<file path="src/rtl/la_rrarb4_pkg.sv">
// Shared definitions for the la_rrarb4 round-robin arbiter.
// Holds the state encoding, the requester count and an index helper.
package la_rrarb4_pkg;

    localparam int N = 4;

    localparam logic IDLE  = 1'b0;
    localparam logic GRANT = 1'b1;

    function automatic logic [1:0] oh2idx(input logic [N-1:0] oh);
        logic [1:0] idx;
        idx = '0;
        for (int i = 0; i < N; i++) begin
            if (oh[i]) begin
                idx = 2'(i);
            end
        end
        return idx;
    endfunction

endpackage

</file>
<file path="src/rtl/la_rrpick4.sv">
// Combinational rotate-priority picker: first set req bit at or after ptr.
// Produces a one-hot select and a valid flag.
module la_rrpick4
    import la_rrarb4_pkg::*;
(
    input  logic [N-1:0] req,
    input  logic [1:0]   ptr,
    output logic [N-1:0] sel,
    output logic         valid
);

    logic [1:0] idx;

    always_comb begin
        sel   = '0;
        valid = 1'b0;
        idx   = '0;
        for (int k = 0; k < N; k++) begin
            idx = ptr + 2'(k);
            if (!valid && req[idx]) begin
                sel[idx] = 1'b1;
                valid    = 1'b1;
            end
        end
    end

endmodule

</file>
<file path="src/rtl/la_rrarb4.sv">
// Four-requester round-robin arbiter with a registered one-hot grant.
// HOLD selects hold-until-release or one-cycle-per-round grants.
module la_rrarb4
    import la_rrarb4_pkg::*;
#(
    parameter string PROP = "DEFAULT",
    parameter bit    HOLD = 1'b1
) (
    input  logic         clk,
    input  logic         reset,
    input  logic [N-1:0] req,
    output logic [N-1:0] gnt,
    output logic         any,
    output logic         busy
);

    logic         state_q, state_d;
    logic [1:0]   ptr_q, ptr_d;
    logic [N-1:0] gnt_q, gnt_d;
    logic         busy_q, busy_d;
    logic [N-1:0] sel;
    logic         valid;
    logic         keep;

    // PROP only steers technology mapping; nothing functional hangs off it.
    if (PROP != "DEFAULT") begin : g_prop_custom
    end

    la_rrpick4 u_pick (
        .req   (req),
        .ptr   (ptr_q),
        .sel   (sel),
        .valid (valid)
    );

    assign keep = HOLD && (state_q == GRANT) && (|(req & gnt_q));

    always_ff @(posedge clk or posedge reset) begin
        if (reset) begin
            state_q <= IDLE;
            ptr_q   <= '0;
            gnt_q   <= '0;
            busy_q  <= 1'b0;
        end else begin
            state_q <= state_d;
            ptr_q   <= ptr_d;
            gnt_q   <= gnt_d;
            busy_q  <= busy_d;
        end
    end

    always_comb begin
        state_d = state_q;
        ptr_d   = ptr_q;
        if (keep) begin
            state_d = GRANT;
        end else if (valid) begin
            state_d = GRANT;
            ptr_d   = oh2idx(sel) + 2'd1;
        end else begin
            state_d = IDLE;
        end
    end

    always_comb begin
        gnt_d  = keep ? gnt_q : sel;
        busy_d = |gnt_d;
    end

    assign gnt  = gnt_q;
    assign busy = busy_q;
    assign any  = |req;

    a_onehot0: assert property (
        @(posedge clk) disable iff (reset) $onehot0(gnt_q));
    a_busy: assert property (
        @(posedge clk) disable iff (reset) busy_q == (|gnt_q));

endmodule

</file>
<file path="config.mk">
export PLATFORM = asap7
export DESIGN_NAME = la_rrarb4
export DESIGN_NICKNAME = d
export VERILOG_FILES = /design/src/rtl/la_rrarb4_pkg.sv /design/src/rtl/la_rrpick4.sv /design/src/rtl/la_rrarb4.sv
export SDC_FILE = /design/constraint.sdc
export NUM_CORES = 1
export LEC_CHECK = 0
export ABC_AREA = 1
export ABC_CLOCK_PERIOD_IN_PS = 350
export BUFFER_PORTS_ARGS = -buffer_cell BUFx2_ASAP7_75t_R
export CELL_PAD_IN_SITES_DETAIL_PLACEMENT = 1
export CELL_PAD_IN_SITES_GLOBAL_PLACEMENT = 1
export CORE_UTILIZATION = 30
export CORNER = BC
export CTS_CLUSTER_DIAMETER = 10
export DETAILED_ROUTE_END_ITERATION = 16
export PLACE_DENSITY = 0.57
export SLEW_MARGIN = 20
export SYNTH_ARGS = -nofsm -noshare
export SYNTH_HDL_FRONTEND = slang
export SYNTH_HIERARCHICAL = 1
export SYNTH_MINIMUM_KEEP_SIZE = 0
export SYNTH_SLANG_ARGS = --single-unit
export TNS_END_PERCENT = 10
</file>
<file path="constraint.sdc">
# times in ps, capacitances in fF
create_clock -name clk -period 350 [get_ports clk]
set_clock_uncertainty 5 [all_clocks]
set_input_delay 70 -clock clk [delete_from_list [all_inputs] [get_ports clk]]
set_output_delay 70 -clock clk [all_outputs]
set_load 1 [all_outputs]
</file>
==> flow_metrics.env, run 1 <==
export IMPL_start_util_pct=30.8
export IMPL_period_share_pct=77.6
export IMPL_synth_comb_area_leader="simple AND/OR/NAND/NOR gates"
export IMPL_synthTopCellsByCount="NAND2x1 (32), NOR2x1 (25), INVx1 (17)"
export IMPL_fin_area_um2=17.8
export IMPL_drive_gt1_share_pct=25.5
export IMPL_clock_path_buffers=2
export IMPL_synth_seq_area_share_pct=19.7
export IMPL_m2Wirelength_um=122
export IMPL_placement_rows=26
export IMPL_cts_resized=0
export IMPL_core_area_um2=50.0
export IMPL_track_usage_pct=4.34
export IMPL_synth_top_area_share_pct=19.7
export IMPL_synth_xor_area_share_pct=2.18
export IMPL_synth_seq_cells=8
export IMPL_synthSimpleGateAreaFrac_pct=54.3
export IMPL_avgSynthCellArea_um2=0.115
export IMPL_n_antenna_cell=0
export IMPL_tightest_slew_ps=77.4
export IMPL_cts_root_buf="BUFx2"
export IMPL_cts_buffers=3
export IMPL_grt_max_degree=10
export IMPL_synth_distinct_cells=24
export IMPL_grt_overflow_total=0
export IMPL_tritoncts="built"
export IMPL_crit_fanout=8
export IMPL_synth_compound_area_share_pct=12.9
export IMPL_layout_setup_ws_ps=78.4
export IMPL_via_per_inst=4.92
export IMPL_synthAdderAreaFrac_pct=0
export IMPL_routed_top_layer="M5"
export IMPL_area_growth_pct=15.8
export IMPL_finalWirelength_um=275
export IMPL_status="finished clean"
export IMPL_yosysTopAreaCell="DFFASRHQNx1"
export IMPL_crit_path_end_kind="flip-flop"
export IMPL_finalSetupViolations=0
export IMPL_fillCellCount=339
export IMPL_die_w_um=9.17
export IMPL_hold_ws_ps=46.8
export IMPL_finalHoldViolations=0
export IMPL_place_congestion=0.522
export IMPL_h_tree_depth=1
export IMPL_drc=0
export IMPL_startpoint_type="flip-flop"
export IMPL_routedWlPerCell_um=1.34
export IMPL_slew_violations=0
export IMPL_syn_area_um2=15.4
export IMPL_synth_async_reset_ratio_pct=100
export IMPL_dpl_instance_area_um2=17.6
export IMPL_setup_tns_ps=0
export IMPL_synthMostInstantiatedCell="NAND2x1"
export IMPL_rsz0062_at_grt="no"
export IMPL_drtPass1Iterations=2
export IMPL_drt_iter0_drc=27
export IMPL_dp_cells=202
export IMPL_fmax_mhz=3680
export IMPL_antenna_left=0
export IMPL_finalNetCount=161
export IMPL_ir_drop_mv=3.90
export IMPL_io_buffer_count=11
export IMPL_dp_hpwl_um=243
export IMPL_cap_violations=0
export IMPL_yosysWarnings=33
export IMPL_grt_pass1_wl_um=469
export IMPL_worst_ep_required_time_ps=359
export IMPL_synth_ff_type="DFFASRHQNx1"
export IMPL_powerDensity_nw_per_um2=29600
export IMPL_critPathKind="flip-flop to flip-flop"
export IMPL_final_instance_count_excl_fill=205
export IMPL_pre_cts_slack_ps=78.0
export IMPL_max_slew_margin_pct=75.8
export IMPL_cts_setup_buffers=0
export IMPL_die_area_um2=84.0
export IMPL_syn_inst=134
export IMPL_cp_arrival_ps=280
export IMPL_grt_pass1_vias=1043
export IMPL_die_h_um=9.17
export IMPL_clock_latency_ps=27
export IMPL_synth_area_leaders="DFFASRHQNx1 (20%), NAND2x1 (18%), NOR2x1 (14%), OAI21x1 (9.1%), NAND2x2 (8.5%)"
export IMPL_fin_crit_ps=272
export IMPL_cts_sinks=8
export IMPL_num_vias=1008
export IMPL_wl_m3_um=139
export IMPL_cts_clk_slew_worst_paths_ps=11
export IMPL_io_pins=12
export IMPL_m4_length_um=5
export IMPL_hold_path_class="input port to asynchronous set/reset pin"
export IMPL_postCtsHoldBufs=0
export IMPL_p_leak_nw=9.82
[worst paths after layout]
path / start / depth (start not counted) / to / slack, ps
max in group asynchronous: reset / 2 / gnt[1]$_DFF_PP0_ / 283
setup / recovery: ptr_q[0]$_DFFE_PP0P_ / 13 / busy$_DFF_PP0_ / 78
hold / removal: reset / 2 / busy$_DFF_PP0_ / 47
min in group clk: gnt[3]$_DFF_PP0_ / 3 / gnt[3]$_DFF_PP0_ / 52
setup reg to reg: ptr_q[0]$_DFFE_PP0P_ / 13 / busy$_DFF_PP0_ / 78
hold reg to reg: gnt[3]$_DFF_PP0_ / 3 / gnt[3]$_DFF_PP0_ / 52
[placed cells by master (no fill, tap or decap), types with 2 or more instances in the layout]
cell type / Yosys / routed
NAND2x1: 32 / 32
NOR2x1: 25 / 25
INVx1: 17 / 17
BUFx2: 0 / 14
OAI21x1: 12 / 12
NAND2x2: 9 / 9
DFFASRHQNx1: 8 / 8
TIEHIx1: 1 / 8
INVx3: 4 / 4
NAND3x1: 4 / 4
AOI21x1: 3 / 3
OR2x2: 2 / 2
OR4x1: 2 / 2
NOR2x2: 2 / 2
INVx2: 2 / 2
AND2x2: 2 / 2
[registers in the layout, summed over array words and instances, names as in the netlist]
register / count
busy: 1
gnt: 4
ptr_q: 2
state_q: 1
[stage by stage]
step                total power, mW  util (%)
finish                        0.529      35.7
global route                  0.554      35.7
CTS                           0.535      35.7
detailed placement            0.511      35.2
global placement              0.510      35.2
floorplan                     0.490         -
[metal layers]
| layer | track usage, % | vias to the layer above |
|---|---|---|
| M3 | 8.54 | 18 |
| M6 | 0 | 0 |
| M5 | 1.25 | 0 |
| M7 | 0 | - |
| M4 | 1.39 | 11 |
| M2 | 9.83 | 549 |
| M1 | - | 430 |
[layout make-up]
class / count / area, um^2 / share of cell area (%)
clock buffer: 3 / 0.219 / 1.23
inverter: 23 / 1.15 / 6.45
multi-input combinational: 99 / 10.7 / 59.9
sequential: 8 / 3.03 / 17.0
tap: 52 / 1.52 / 8.50
tie: 8 / 0.350 / 1.96
timing repair buffer: 12 / 0.889 / 4.98
[critical path, cell delays in order (launching register included)]
cell	delay [ps]
DFFASRHQNx1	38
INVx1	29
BUFx3	29
XOR2x1	24
NAND2x1	13
NAND2x2	18
NAND2x2	13
OAI21x1	12
NOR2x1	12
NAND2x1	16
NAND2x1	12
NAND2x2	15
NOR2x2	11
NAND2x2	9
[cells by family (layout without fill, tap and decap cells)]
logic type,count (synthesis),after routing
AO/OA/AOI/OAI,17,17
XOR/XNOR,2,2
buffers and inverters,26,38
flip-flops,8,8
other,1,8
AND/OR/NAND/NOR,80,80
[power breakdown]
group          leakage (nW)  internal [mW]  total, mW  switching [mW]
clock network         0.130         0.0114     0.0223          0.0109
logic                  8.77          0.147      0.439           0.292
registers             0.917         0.0580     0.0672         0.00915
total                  9.82          0.216      0.529           0.312
No activity file was read; power rests on OpenSTA's default activity.
==> run 2: changes to the inputs <==
--- a/config.mk
+++ b/config.mk
@@ -6,7 +6,7 @@
 export NUM_CORES = 1
 export LEC_CHECK = 0
 export ABC_AREA = 1
-export ABC_CLOCK_PERIOD_IN_PS = 350
+export ABC_CLOCK_PERIOD_IN_PS = 250
 export BUFFER_PORTS_ARGS = -buffer_cell BUFx2_ASAP7_75t_R
 export CELL_PAD_IN_SITES_DETAIL_PLACEMENT = 1
 export CELL_PAD_IN_SITES_GLOBAL_PLACEMENT = 1
==> constraint.sdc (replaced) <==
# times in ps, capacitances in fF
create_clock -name clk -period 250 [get_ports clk]
set_clock_uncertainty 5 [all_clocks]
set_input_delay 50 -clock clk [delete_from_list [all_inputs] [get_ports clk]]
set_output_delay 50 -clock clk [all_outputs]
set_load 1 [all_outputs]
==> run 2 against run 1 <==
Compared with the run above: critical path depth stayed put; via count is 7.1% higher; combinational power is 53% higher; utilization is 1.9 points higher; critical endpoint unchanged; highest routed layer unchanged; maximum frequency is 12% higher; worst hold slack worse by 20 ps; non-clock buffer count is 10 higher; wire length is 14% higher.
==> flow_metrics.env, run 2 (synthesized netlist as in run 1, its figures left out) <==
export IMPL_grt_max_degree=12
export IMPL_io_pins=12
export IMPL_n_antenna_cell=0
export IMPL_p_leak_nw=10.6
export IMPL_layout_setup_ws_ps=7.30
export IMPL_dpl_instance_area_um2=18.2
export IMPL_postCtsHoldBufs=0
export IMPL_startpoint_type="flip-flop"
export IMPL_h_tree_depth=1
export IMPL_num_vias=1080
export IMPL_die_w_um=9.17
export IMPL_finalNetCount=171
export IMPL_max_slew_margin_pct=83.9
export IMPL_cts_sinks=8
export IMPL_finalSetupViolations=0
export IMPL_cap_violations=0
export IMPL_start_util_pct=30.8
export IMPL_via_per_inst=5.02
export IMPL_status="finished clean"
export IMPL_place_congestion=0.546
export IMPL_placement_rows=26
export IMPL_powerDensity_nw_per_um2=42600
export IMPL_layout_common_cells="NAND2x1 (32), NOR2x1 (25), INVx1 (16)"
export IMPL_ir_drop_mv=4.51
export IMPL_core_area_um2=50.0
export IMPL_layout_commonest_cell="NAND2x1"
export IMPL_dp_hpwl_um=265
export IMPL_hold_path_class="input port to asynchronous set/reset pin"
export IMPL_drt_iter0_drc=12
export IMPL_die_area_um2=84.0
export IMPL_crit_fanout=6
export IMPL_die_h_um=9.17
export IMPL_power_internal_mw=0.343
export IMPL_cts_root_buf="BUFx2"
export IMPL_pwr_share_seq_pct=11.9
export IMPL_grt_overflow_total=0
export IMPL_clockPowerShare_pct=4.2
export IMPL_grt_pass1_vias=1073
export IMPL_ff2ff_path_depth=13
export IMPL_tritoncts="built"
export IMPL_rsz0062_at_grt="yes"
export IMPL_io_buffer_count=11
export IMPL_slew_violations=0
export IMPL_period_share_pct=97.1
export IMPL_cp_arrival_ps=253
export IMPL_power_mw=0.800
export IMPL_finalWirelength_um=313
export IMPL_track_usage_pct=4.62
export IMPL_crit_path_end_kind="flip-flop"
export IMPL_area_growth_pct=21.9
export IMPL_pre_cts_slack_ps=3.78
export IMPL_fmax_mhz=4120
export IMPL_drive_gt1_share_pct=30.7
export IMPL_largest_reg_flops=4
export IMPL_p_switching_mw=0.457
export IMPL_comb_power_share_pct=83.8
export IMPL_fin_area_um2=18.8
export IMPL_cts_clk_slew_worst_paths_ps=12
export IMPL_clock_path_buffers=2
export IMPL_power_share_switching_pct=57.1
export IMPL_tightest_slew_ps=51.6
export IMPL_routedWlPerCell_um=1.46
export IMPL_drtPass1Iterations=3
export IMPL_clock_latency_ps=28
export IMPL_grt_pass1_wl_um=501
export IMPL_critPathKind="flip-flop to flip-flop"
export IMPL_fin_crit_ps=243
export IMPL_worst_ep_required_time_ps=260
export IMPL_setup_tns_ps=0
export IMPL_antenna_left=0
export IMPL_drc=0
export IMPL_finalHoldViolations=0
export IMPL_cts_buffers=3
[run 2: what timing repair did]
action	4_1_cts	5_1_grt
setup buffers	0	3
setup endpoints to repair	0	1
gates resized for setup	0	2
[run 2: per-layer routing]
layer,vias up,wire length [um],track usage [%]
M6,0,0,0
M4,9,6,1.10
M3,24,159,9.46
M5,0,5,1.00
M2,598,141,10.6
M1,449,-,-
M7,-,0,0
[run 2: worst max-delay path: stages, from the launching register on]
cell	delay [ps]
DFFASRHQNx1	42
INVx2	14
BUFx6f	18
XNOR2x2	26
NAND2x1	10
NAND2x2	17
NAND2x2	12
OAI21x1	12
NOR2x1	11
NAND2x1	12
NAND2x1	11
NAND2x2	15
NOR2x2	11
NAND2x2	9
[run 2: stage by stage]
| stage | std cells | util (%) | hold WS, ps |
|---|---|---|---|
| 3_3_place_gp | 208 | 36.4 | 51.9 |
| 4_1_cts | 211 | 36.8 | 26.7 |
| 6_report | 215 | 37.6 | 26.4 |
| 5_1_grt | 215 | 37.6 | 27.4 |
| 2_1_floorplan | 141 | - | 42.3 |
| 3_5_place_dp | 208 | 36.4 | 53.5 |
[run 2: final cells by class]
| cell class | count | area (um^2) |
|---|---|---|
| Multi-Input combinational cell | 99 | 10.7 |
| Fill cell | 347 | 31.2 |
| Clock buffer | 3 | 0.219 |
| Tie cell | 8 | 0.350 |
| Tap cell | 52 | 1.52 |
| Inverter | 23 | 1.18 |
| Sequential cell | 8 | 3.03 |
| Timing Repair Buffer | 22 | 1.81 |
[run 2: path summary, 6_finish.rpt]
| check | slack, ps | startpoint | end |
|---|---|---|---|
| max | 7 | ptr_q[0]$_DFFE_PP0P_ | busy$_DFF_PP0_ |
| max in group asynchronous | 204 | reset | state_q$_DFF_PP0_ |
| min reg2reg | 55 | gnt[3]$_DFF_PP0_ | gnt[3]$_DFF_PP0_ |
| min in group clk | 55 | gnt[3]$_DFF_PP0_ | gnt[3]$_DFF_PP0_ |
| max reg2reg | 7 | ptr_q[0]$_DFFE_PP0P_ | busy$_DFF_PP0_ |
| min | 26 | reset | gnt[3]$_DFF_PP0_ |
[run 2: power groups by stage]
| stage | Clock (mW) | Sequential (mW) | Combinational [mW] |
|---|---|---|---|
| 2_1_floorplan | 0 | 0.0944 | 0.591 |
| 3_3_place_gp | 0 | 0.0955 | 0.639 |
| 3_5_place_dp | 0 | 0.0958 | 0.643 |
| 4_1_cts | 0.0345 | 0.0946 | 0.644 |
| 5_1_grt | 0.0357 | 0.0967 | 0.702 |
| 6_report | 0.0339 | 0.0954 | 0.671 |
==> run 3: changes to the inputs <==
--- a/config.mk
+++ b/config.mk
@@ -6,7 +6,7 @@
 export NUM_CORES = 1
 export LEC_CHECK = 0
 export ABC_AREA = 1
-export ABC_CLOCK_PERIOD_IN_PS = 250
+export ABC_CLOCK_PERIOD_IN_PS = 275
 export BUFFER_PORTS_ARGS = -buffer_cell BUFx2_ASAP7_75t_R
 export CELL_PAD_IN_SITES_DETAIL_PLACEMENT = 1
 export CELL_PAD_IN_SITES_GLOBAL_PLACEMENT = 1
==> constraint.sdc (replaced) <==
# times in ps, capacitances in fF
create_clock -name clk -period 275 [get_ports clk]
set_clock_uncertainty 5 [all_clocks]
set_input_delay 55 -clock clk [delete_from_list [all_inputs] [get_ports clk]]
set_output_delay 55 -clock clk [all_outputs]
set_load 1 [all_outputs]
==> run 3 against run 2 <==
Compared with the run above: design area shrank 3.6%; power shrank 15%; flip-flop and latch count is the same; via count shrank 3.5%; wire length shrank 8.9%; sequential share of layout area grew 0.61 points; first-iteration DRC count shrank 8.3%; maximum frequency shrank 3.6%; utilization shrank 1.4 points; cell count shrank 3.3%; clock-buffer cell count is the same; clock power shrank 14%; critical path type unchanged.
==> flow_metrics.env, run 3 (synthesized netlist as in run 1, its figures left out) <==
export IMPL_critPathKind="flip-flop to flip-flop"
export IMPL_finalHoldViolations=0
export IMPL_slew_violations=0
export IMPL_io_buffer_count=11
export IMPL_die_area_um2=84.0
export IMPL_crit_fanout=8
export IMPL_fmax_mhz=3970
export IMPL_drc=0
export IMPL_hold_path_class="input port to asynchronous set/reset pin"
export IMPL_period_share_pct=91.6
export IMPL_layout_setup_ws_ps=23.2
export IMPL_layout_common_cells="NAND2x1 (32), NOR2x1 (25), INVx1 (17)"
export IMPL_die_w_um=9.17
export IMPL_startpoint_type="flip-flop"
export IMPL_finalNetCount=164
export IMPL_power_mw=0.682
export IMPL_antenna_left=0
export IMPL_grt_pass1_wl_um=485
export IMPL_routedWlPerCell_um=1.37
export IMPL_p_leak_nw=10.0
export IMPL_cap_violations=0
export IMPL_fin_crit_ps=252
export IMPL_rsz0062_at_grt="no"
export IMPL_dp_hpwl_um=258
export IMPL_core_area_um2=50.0
export IMPL_via_per_inst=5.01
export IMPL_status="finished clean"
export IMPL_wl_m3_um=147
export IMPL_critPathBufInv=2
export IMPL_cts_buffers=3
export IMPL_drtPass1Iterations=2
export IMPL_m2Wirelength_um=117
export IMPL_ir_drop_mv=4.32
export IMPL_cts_resized=0
export IMPL_num_vias=1042
export IMPL_crit_family="simple AND/OR/NAND/NOR gates"
export IMPL_clock_path_buffers=2
export IMPL_layout_commonest_cell="NAND2x1"
export IMPL_finalSetupViolations=0
export IMPL_die_h_um=9.17
export IMPL_worst_ep_required_time_ps=285
export IMPL_track_usage_pct=4.47
export IMPL_dpl_instance_area_um2=17.9
export IMPL_cp_common_cell="NAND2x2"
export IMPL_tightest_slew_ps=53.8
export IMPL_clock_latency_ps=27
export IMPL_m4_length_um=12
export IMPL_crit_path_end_kind="flip-flop"
export IMPL_postCtsHoldBufs=0
export IMPL_cp_cell_sequence="INVx1 -> BUFx3 -> NOR2x2 -> NOR2x1 -> NAND2x1 -> NAND2x2 -> NAND2x2 -> OAI21x1 -> NOR2x1 -> NAND2x1 -> NAND2x1 -> NAND2x2 -> NOR2x2 -> NAND2x2"
export IMPL_cts_root_buf="BUFx2"
export IMPL_final_instance_count_excl_fill=208
export IMPL_fillCellCount=342
export IMPL_fin_area_um2=18.1
export IMPL_pre_cts_slack_ps=20.6
export IMPL_cpPeakStageDelay_ps=39
export IMPL_hold_ws_ps=31.8
export IMPL_cts_setup_buffers=0
export IMPL_grt_pass1_vias=1066
export IMPL_powerDensity_nw_per_um2=37700
export IMPL_cp_arrival_ps=262
export IMPL_drt_iter0_drc=11
export IMPL_placement_rows=26
export IMPL_utilization_pct=36.2
export IMPL_cpMaxStageDelayCell="DFFASRHQNx1"
export IMPL_grt_overflow_total=0
export IMPL_area_growth_pct=17.5
export IMPL_io_pins=12
export IMPL_finalWirelength_um=285
export IMPL_h_tree_depth=1
export IMPL_n_antenna_cell=0
export IMPL_largest_reg_flops=4
export IMPL_start_util_pct=30.8
export IMPL_setup_tns_ps=0
export IMPL_place_congestion=0.514
export IMPL_dp_cells=205
export IMPL_cts_sinks=8
export IMPL_cts_clk_slew_worst_paths_ps=11
export IMPL_tritoncts="built"
export IMPL_grt_max_degree=9
export IMPL_max_slew_margin_pct=83.2
export IMPL_drive_gt1_share_pct=26.9
run 3: area by class of cell:
| class | count | area (um^2) | area share, % |
|---|---|---|---|
| multi-input cells | 99 | 10.7 | 59.0 |
| flip-flops and latches | 8 | 3.03 | 16.7 |
| well taps | 52 | 1.52 | 8.37 |
| repair buffers | 15 | 1.15 | 6.36 |
| inverters | 23 | 1.15 | 6.36 |
| tie cells | 8 | 0.350 | 1.93 |
| clock buffers | 3 | 0.219 | 1.21 |
run 3: worst paths after layout:
path | start | end | slack [ps] | cells past startpoint
worst min register to register | gnt[3]$_DFF_PP0_ | gnt[3]$_DFF_PP0_ | 53 | 3
worst max-delay path | ptr_q[0]$_DFFE_PP0P_ | busy$_DFF_PP0_ | 23 | 14
max in group asynchronous | reset | state_q$_DFF_PP0_ | 223 | 2
min in group clk | gnt[3]$_DFF_PP0_ | gnt[3]$_DFF_PP0_ | 53 | 3
worst min-delay path | reset | ptr_q[1]$_DFFE_PP0P_ | 32 | 2
worst max register to register | ptr_q[0]$_DFFE_PP0P_ | busy$_DFF_PP0_ | 23 | 14
run 3: report_power, final:
part	internal [mW]	total, mW	leakage [nW]	switching (mW)
Combinational	0.193	0.567	8.97	0.374
Sequential	0.0738	0.0857	0.917	0.0119
Clock	0.0146	0.0292	0.130	0.0146
Total	0.281	0.682	10.0	0.401
run 3: layer usage:
layer / GRT usage, % / vias up / part of all wire (%)
M1: - / 436 / -
M2: 9.45 / 565 / 41
M3: 9.46 / 29 / 52
M4: 1.53 / 12 / 4.2
M5: 1.05 / 0 / 3.2
M6: 0 / 0 / 0
M7: 0 / - / 0
run 3: worst reg2reg max path, stage delays in order, from the launching register on:
cell	delay, ps
DFFASRHQNx1	39
INVx1	15
BUFx3	25
NOR2x2	14
NOR2x1	13
NAND2x1	12
NAND2x2	16
NAND2x2	13
OAI21x1	12
NOR2x1	11
NAND2x1	17
NAND2x1	13
NAND2x2	15
NOR2x2	11
NAND2x2	9
